--- src/rtl/aDefinitions.sv ---
// rtl/aDefinitions.sv - shared instruction-format definitions for the decode and execution units
package aDefinitions;

    localparam int INSTRUCTION_WIDTH = 64;
    localparam int OP_LENGTH         = 6;
    localparam int ADDR_WIDTH        = 16;

    // Fixed field positions inside the encoded instruction
    localparam int SRC0_LSB = 0;
    localparam int SRC1_LSB = 16;
    localparam int DEST_LSB = 32;

    // Opcode sits at the top of the instruction word
    function automatic int opLsb(input int instrWidth, input int opLength);
        return instrWidth - opLength;
    endfunction

endpackage

--- src/rtl/pipe_ff.sv ---
// rtl/pipe_ff.sv - enabled pipeline register with optional synchronous clear
module pipe_ff #(
    parameter int WIDTH     = 16,
    parameter bit HAS_RESET = 1'b1
) (
    input  logic             Clock,
    input  logic             Reset,
    input  logic             Enable,
    input  logic [WIDTH-1:0] D,
    output logic [WIDTH-1:0] Q
);

    // Clear wins over load only when this field is resettable; otherwise load or hold
    always_ff @(posedge Clock) begin
        if (HAS_RESET && Reset) begin
            Q <= '0;
        end else if (Enable) begin
            Q <= D;
        end
    end

endmodule

--- src/rtl/idu_pipestage_regs.sv ---
// rtl/idu_pipestage_regs.sv - decode pipe-stage register bank splitting the instruction into fields
module idu_pipestage_regs
    import aDefinitions::*;
#(
    parameter int INSTRUCTION_WIDTH = aDefinitions::INSTRUCTION_WIDTH,
    parameter int OP_LENGTH         = aDefinitions::OP_LENGTH,
    parameter int ADDR_WIDTH        = aDefinitions::ADDR_WIDTH
) (
    input  logic                         Clock,
    input  logic                         Reset,
    input  logic                         iLatch,
    input  logic [INSTRUCTION_WIDTH-1:0] iEncodedInstruction,
    output logic [ADDR_WIDTH-1:0]        oSourceAddress0,
    output logic [ADDR_WIDTH-1:0]        oSourceAddress1,
    output logic [ADDR_WIDTH-1:0]        oDestination,
    output logic [OP_LENGTH-1:0]         oOperation
);

    localparam int OP_LSB   = opLsb(INSTRUCTION_WIDTH, OP_LENGTH);
    localparam int GAP_LSB  = DEST_LSB + ADDR_WIDTH;
    localparam int GAP_MSB  = OP_LSB - 1;

    // Bits between the destination and the opcode carry nothing for this stage
    logic unusedGapBits;
    assign unusedGapBits = ^iEncodedInstruction[GAP_MSB:GAP_LSB];

    // Source addresses are cleared by Reset so downstream operand fetch starts from a known slot
    pipe_ff #(.WIDTH(ADDR_WIDTH), .HAS_RESET(1'b1)) source0Reg (
        .Clock  (Clock),
        .Reset  (Reset),
        .Enable (iLatch),
        .D      (iEncodedInstruction[SRC0_LSB +: ADDR_WIDTH]),
        .Q      (oSourceAddress0)
    );

    pipe_ff #(.WIDTH(ADDR_WIDTH), .HAS_RESET(1'b1)) source1Reg (
        .Clock  (Clock),
        .Reset  (Reset),
        .Enable (iLatch),
        .D      (iEncodedInstruction[SRC1_LSB +: ADDR_WIDTH]),
        .Q      (oSourceAddress1)
    );

    // Destination and opcode are plain datapath registers: Reset never touches them
    pipe_ff #(.WIDTH(ADDR_WIDTH), .HAS_RESET(1'b0)) destinationReg (
        .Clock  (Clock),
        .Reset  (Reset),
        .Enable (iLatch),
        .D      (iEncodedInstruction[DEST_LSB +: ADDR_WIDTH]),
        .Q      (oDestination)
    );

    pipe_ff #(.WIDTH(OP_LENGTH), .HAS_RESET(1'b0)) operationReg (
        .Clock  (Clock),
        .Reset  (Reset),
        .Enable (iLatch),
        .D      (iEncodedInstruction[OP_LSB +: OP_LENGTH]),
        .Q      (oOperation)
    );

endmodule

--- config.mk ---
export PLATFORM = ihp-sg13g2
export DESIGN_NAME = idu_pipestage_regs
export DESIGN_NICKNAME = d
export VERILOG_FILES = /design/src/rtl/aDefinitions.sv /design/src/rtl/pipe_ff.sv /design/src/rtl/idu_pipestage_regs.sv
export SDC_FILE = /design/constraint.sdc
export NUM_CORES = 1
export LEC_CHECK = 0
export BUFFER_PORTS_ARGS = -buffer_cell sg13g2_buf_2
export CORE_ASPECT_RATIO = 0.7
export CORE_MARGIN = 17
export CORE_UTILIZATION = 49
export CTS_BUF_LIST = sg13g2_buf_4
export DETAILED_ROUTE_END_ITERATION = 7
export HOLD_SLACK_MARGIN = 0.02
export PLACE_DENSITY = 0.94
export SKIP_LAST_GASP = 1
export SLEW_MARGIN = 20
export SYNTH_ARGS = -nofsm -noshare
export SYNTH_HDL_FRONTEND = slang
export SYNTH_HIERARCHICAL = 1
export SYNTH_SLANG_ARGS = --single-unit
--- constraint.sdc ---
create_clock -name Clock -period 0.8 [get_ports Clock]
set_input_delay 0.16 -clock Clock [delete_from_list [all_inputs] [get_ports Clock]]
set_output_delay 0.16 -clock Clock [all_outputs]
set_load 0.005 [all_outputs]
==> key figures, run 1 <==
Worst setup path
  • Worst Path Arrival: 0.87 ns
  • Cell family with most CP delay: buffers and inverters
  • CP most frequent cell: buf_2
  • CP Cell Sequence: buf_2 > buf_8 > buf_8 > buf_2 > buf_2 > nand2b_1 > a21oi_2
  • Slowest-stage cell, CP: buf_2
  • CP max FO: 8
  • Crit start category: primary input
  • Crit end category: register
  • CP bufs+invs: 5
  • Critical Path RT: 0.91 ns
  • Worst setup path class: primary input to register
  • Worst path max stage delay: 0.13 ns

STA
  • Worst-margin pin slew: 0.156 ns
  • Max Slew Vio Count: 0
  • Headroom to the max-slew limit: 0.938
  • Setup TNS: 0 ns
  • Skew final: 0 ns
  • Max-fanout violation count: 0
  • Final worst slack: 0.0463 ns
  • Final Hold Fails: 0
  • Final setup violating endpoints: 0
  • Final period util: 0.942
  • RSZ-0062 raised after global routing: no
  • Max Fclk: 1330 MHz
  • Hold_ws: 0.0986 ns
  • Min Clock Period, post-route: 0.754 ns

Floorplan
  • DIE AREA: 0.0163 mm2
  • Initial Util: 0.508
  • Total core area: 0.00838 mm2
  • DIE HEIGHT: 112 um
  • Site Rows: 20
  • Chip Width: 145 um
  • Io pins: 121
  • N_taps: 0

Route
  • Via count: 1749
  • Vias per inst: 4.73
  • Router iterations before antenna repair: 4
  • Iteration-0 DRC Markers: 53
  • # DRC: 0
  • Antenna Nets Post-Route: 0
  • Routed Wire Length: 8.65 mm
  • Routed wire length per instance: 23.4 um

Outcome
  • Outcome: completed

Clock tree
  • CTS tree: built
  • CTS Buf Count: 9
  • CTS max path bufs: 2
  • TritonCTS Sinks: 54
  • Clock transition at path regs: 0.05 ns
  • Worst skew pair latency: 0.23 ns
  • CTS HTree Levels: 3
  • Clk root buf: buf_4

Finish
  • Most frequent cells in the layout: buf_2, dfrbpq_1, tiehi
  • FF/Latch Area: 0.00265 mm2
  • # fillers: 420
  • Share of cells above drive strength 1: 0.432
  • Antenna cells: 0
  • Commonest non-fill, non-tap cell in the layout: buf_2
  • Footprint of the multi-input gates: 0.00133 mm2
  • Fin nets: 437
  • Fin area: 0.00578 mm2
  • Syn-to-layout area delta: 35.6%

Placement
  • IO Port Bufs: 110
  • Post-DP Area: 0.00564 mm2
  • Dpl ws: -0.298 ns
  • Routability cong.: 0.541
  • HPWL Detailed: 7.47 mm

Hold path
  • Hold Crit Class: primary input to register

Logic synthesis
  • Synth Instances: 187
  • Synthesized area: 0.00426 mm2
  • Synth cell types: 12
  • Avg Inst Size Synth: 22.8 um2
  • Seq/Total Area, Yosys: 0.621
  • Synth Register Bits: 54
  • YS warnings: 7

Power and ir drop
  • Tot Pwr: 5.41 mW
  • Max IR drop VDD: 13300 uV
  • Power density over the cells: 935 mW/mm2
  • Leak: 198 nW

Global route
  • Vias in the first global route: 1951
  • Initial antenna violation count: 0
  • Largest net degree at the start of global routing: 9
  • GRT Overall Usage: 0.0753
  • Global-route wire length before repair: 13.4 mm
  • Total congestion overflow: 0

Job
  • Max-cap violations: 0
-- layer usage --
metal / vias to the layer above / wire [um] / global-route usage
Metal5: - / 3 / 0
Metal3: 20 / 3740 / 0.115
Metal1: 974 / - / -
Metal2: 753 / 4860 / 0.197
Metal4: 2 / 51 / 0
-- path summary, 6_finish.rpt --
check | from | endpoint | slack, ns | depth (start not counted)
setup / recovery | iLatch | source1Reg/Q[8]$_SDFFE_PP0P_ | 0.05 | 7
hold / removal | Reset | source1Reg/Q[14]$_SDFFE_PP0P_ | 0.1 | 2
setup reg to reg | source1Reg/Q[14]$_SDFFE_PP0P_ | source1Reg/Q[14]$_SDFFE_PP0P_ | 0.32 | 2
hold reg to reg | source0Reg/Q[1]$_SDFFE_PP0P_ | source0Reg/Q[1]$_SDFFE_PP0P_ | 0.31 | 2
-- area by class of cell --
type | instances | share of cell area
flip-flops and latches | 54 | 0.458
multi-input cells | 118 | 0.230
repair buffers | 133 | 0.220
tie cells | 54 | 0.0678
clock buffers | 9 | 0.0226
clock inverters | 2 | 0.00188
-- stage by stage --
| step | cells | util |
|---|---|---|
| after floorplan | 237 | - |
| after global placement | 357 | 0.671 |
| after detailed placement | 359 | 0.672 |
| after CTS | 370 | 0.689 |
| after global routing | 370 | 0.690 |
| final | 370 | 0.690 |
-- where the power goes --
group | internal (mW) | switching, mW
logic | 0.332 | 0.231
clock network | 0.422 | 0.528
registers | 3.83 | 0.0649
-- timing repair --
item / CTS / global route
setup buffers: 0 / 0
resized for setup: 1 / 1
hold buffers: 0 / 0
setup endpoints to repair: 5 / 5
-- synthesized netlist by cell type, drive strengths merged --
cell type   n  share of area
buf        11          0.060
mux2       22          0.096
a21oi      32          0.094
tiehi       4         0.0068
nand2      32          0.054
dfrbpq     54           0.62
nand2b     32          0.068
-- registers in the layout (all words and copies together) (netlist names) --
name,cells
source0Reg/Q,16
source1Reg/Q,16
operationReg/Q,6
destinationReg/Q,16
-- kinds of logic (layout without fill, tap and decap cells) --
kind of cell    count (synthesis)  after routing  synth area share
flops                          54             54             0.621
compound gates                 32             32            0.0937
buf+inv                        11            144            0.0600
other cells                     4             54           0.00681
mux                            22             22            0.0962
simple gates                   64             64             0.123
(Power assumes the default switching activity.)
==> run 2, diff against run 1 <==
ABC_AREA = 1   (was unset)
CORE_UTILIZATION = 52   (was 49)
==> key figures, run 2 <==
Finish
  • Syn-to-layout area delta: 26.7%
  • Commonest non-fill, non-tap cell in the layout: buf_2
  • Final Non-Filler Cells: 515
  • # fillers: 465
  • Share of cells above drive strength 1: 0.414
  • Top flop regs: destinationReg/Q: 16 flops, source0Reg/Q: 16 flops, source1Reg/Q: 16 flops
  • Most frequent cells in the layout: buf_2, nand2_1, inv_1
  • Fin area: 0.00672 mm2
  • Fin nets: 582
  • Antenna cells: 0

Worst setup path
  • Critical Path RT: 0.64 ns
  • Worst Setup SP: source1Reg/Q[11]$_SDFFE_PP0P_
  • Worst R2R End: source0Reg/Q[7]$_SDFFE_PP0P_
  • Worst R2R Path Depth: 3
  • CP bufs+invs: 1
  • Crit start category: register
  • Crit end category: output port
  • CP max FO: 2
  • CP Cell Sequence: buf_2
  • Worst setup path class: register to output port
  • Worst r2r src: source0Reg/Q[7]$_SDFFE_PP0P_
  • Worst Path Arrival: 0.53 ns
  • Stages on the worst setup path: 1
  • Worst path max stage delay: 0.21 ns
  • R2r setup slk: 0.30 ns
  • Crit path capture: oSourceAddress1[11]
  • Slowest-stage cell, CP: dfrbpq_1
  • Cell family with most CP delay: flip-flops

Logic synthesis
  • Largest cells by area after synthesis: dfrbpq_1, nand2_1, nand2_2
  • Synth cell types: 13
  • Prevailing post-synth register cell: dfrbpq_1
  • Synthesized area: 0.00531 mm2
  • Yosys top cell area share: 0.499
  • YS warnings: 7
  • Seq/Total Area, Yosys: 0.499
  • Synth Instances: 333
  • Top-count cell post-synth: nand2_1
  • Most area-hungry cell type in the Yosys netlist: dfrbpq_1
  • Avg Inst Size Synth: 15.9 um2
  • Top post-synthesis cells by count: nand2_1, inv_1, dfrbpq_1
  • Synth Register Bits: 54

Global route
  • Global-route wire length before repair: 15.5 mm
  • GRT Overall Usage: 0.0760
  • Initial antenna violation count: 0
  • Vias in the first global route: 2438
  • Largest net degree at the start of global routing: 9
  • Total congestion overflow: 0

STA
  • Min Clock Period, post-route: 0.686 ns
  • Final worst slack: 0.114 ns
  • Hold_ws: 0.0902 ns
  • Max Fclk: 1460 MHz
  • Headroom to the max-slew limit: 0.946
  • Max Slew Vio Count: 0
  • Final setup violating endpoints: 0
  • RSZ-0062 raised after global routing: no
  • Max-fanout violation count: 0
  • Final period util: 0.858
  • Skew final: 0 ns
  • Worst-margin pin slew: 0.134 ns
  • Final Hold Fails: 0

Placement
  • IO Port Bufs: 110
  • HPWL Detailed: 8.59 mm
  • Post-DP Area: 0.00658 mm2
  • Dpl ws: -0.0287 ns
  • Dpl cells: 504
  • Routability cong.: 0.525

Clock tree
  • Hold-fix buffers, CTS: 0
  • TritonCTS Sinks: 54
  • Post-CTS Setup Repair Bufs: 0
  • Worst skew pair latency: 0.23 ns
  • CTS HTree Levels: 3
  • Clock transition at path regs: 0.05 ns
  • PostCTS Resize Cnt: 0
  • CTS max path bufs: 2
  • CTS tree: built
  • Clk root buf: buf_4
  • CTS Buf Count: 9

Route
  • Vias per inst: 4.32
  • Via count: 2225
  • Antenna Nets Post-Route: 0
  • # DRC: 0
  • Router iterations before antenna repair: 4
  • Iteration-0 DRC Markers: 66
  • Routed Wire Length: 10.1 mm
  • Routed wire length per instance: 19.6 um

Job
  • Max-cap violations: 0

Hold path
  • Hold Crit Class: primary input to register

Floorplan
  • DIE AREA: 0.0183 mm2
  • Io pins: 121
  • Initial Util: 0.557
  • DIE HEIGHT: 119 um
  • Site Rows: 21
  • Chip Width: 155 um
  • N_taps: 0
  • Total core area: 0.00953 mm2

Power and ir drop
  • Leak: 225 nW
  • Tot Pwr: 5.64 mW
  • Power density over the cells: 839 mW/mm2
  • Max IR drop VDD: 16200 uV

Outcome
  • Outcome: completed
run 2: cell type report:
cell class / instances / area, um2 / share of cell area
flip-flops and latches: 54 / 2650 / 0.394
multi-input cells: 194 / 1730 / 0.258
repair buffers: 132 / 1330 / 0.197
inverters: 70 / 484 / 0.0721
tie cells: 54 / 392 / 0.0583
clock buffers: 9 / 131 / 0.0194
clock inverters: 2 / 10.9 / 0.00162
run 2: metal layers:
| layer | vias up | track usage | share of wire | wire length [um] |
|---|---|---|---|---|
| Metal1 | 1291 | - | - | - |
| Metal2 | 916 | 0.186 | 0.54 | 5500 |
| Metal3 | 18 | 0.125 | 0.45 | 4510 |
| Metal4 | 0 | 0 | 0.0084 | 85 |
| Metal5 | - | 0 | 0 | 0 |
run 2: through the flow:
stage / TNS [ns] / utilization
finish: 0 / 0.706
global route: 0 / 0.706
floorplan: 0 / -
global placement: 0 / 0.691
CTS: 0 / 0.706
detailed placement: -0.0443 / 0.691
run 2: how the worst min path moves through the flow:
stage	from	end	slack [ns]	cells after the start
final	iEncodedInstruction[62]	operationReg/Q[4]$_DFFE_PP_	0.09	3
after floorplan	iEncodedInstruction[62]	operationReg/Q[4]$_DFFE_PP_	0.25	2
after global routing	iEncodedInstruction[62]	operationReg/Q[4]$_DFFE_PP_	0.06	3
after global placement	destinationReg/Q[13]$_DFFE_PP_	destinationReg/Q[13]$_DFFE_PP_	0.27	2
after detailed placement	destinationReg/Q[13]$_DFFE_PP_	destinationReg/Q[13]$_DFFE_PP_	0.28	2
after CTS	iEncodedInstruction[62]	operationReg/Q[4]$_DFFE_PP_	0.07	3
run 2: cells by family after synthesis:
family	count (synthesis)	share of synthesized area
buf+inv	81	0.170
flops	54	0.499
simple gates	194	0.326
other cells	4	0.00547
run 2: worst min-delay path, stage by stage:
cell and delay (ns):
buf_2 0.06, nand2_2 0.03, nand2_2 0.04
run 2: power breakdown:
part | internal, mW | switching [mW]
Clock | 0.422 | 0.543
Combinational | 0.404 | 0.355
Sequential | 3.85 | 0.0706
Total | 4.67 | 0.969
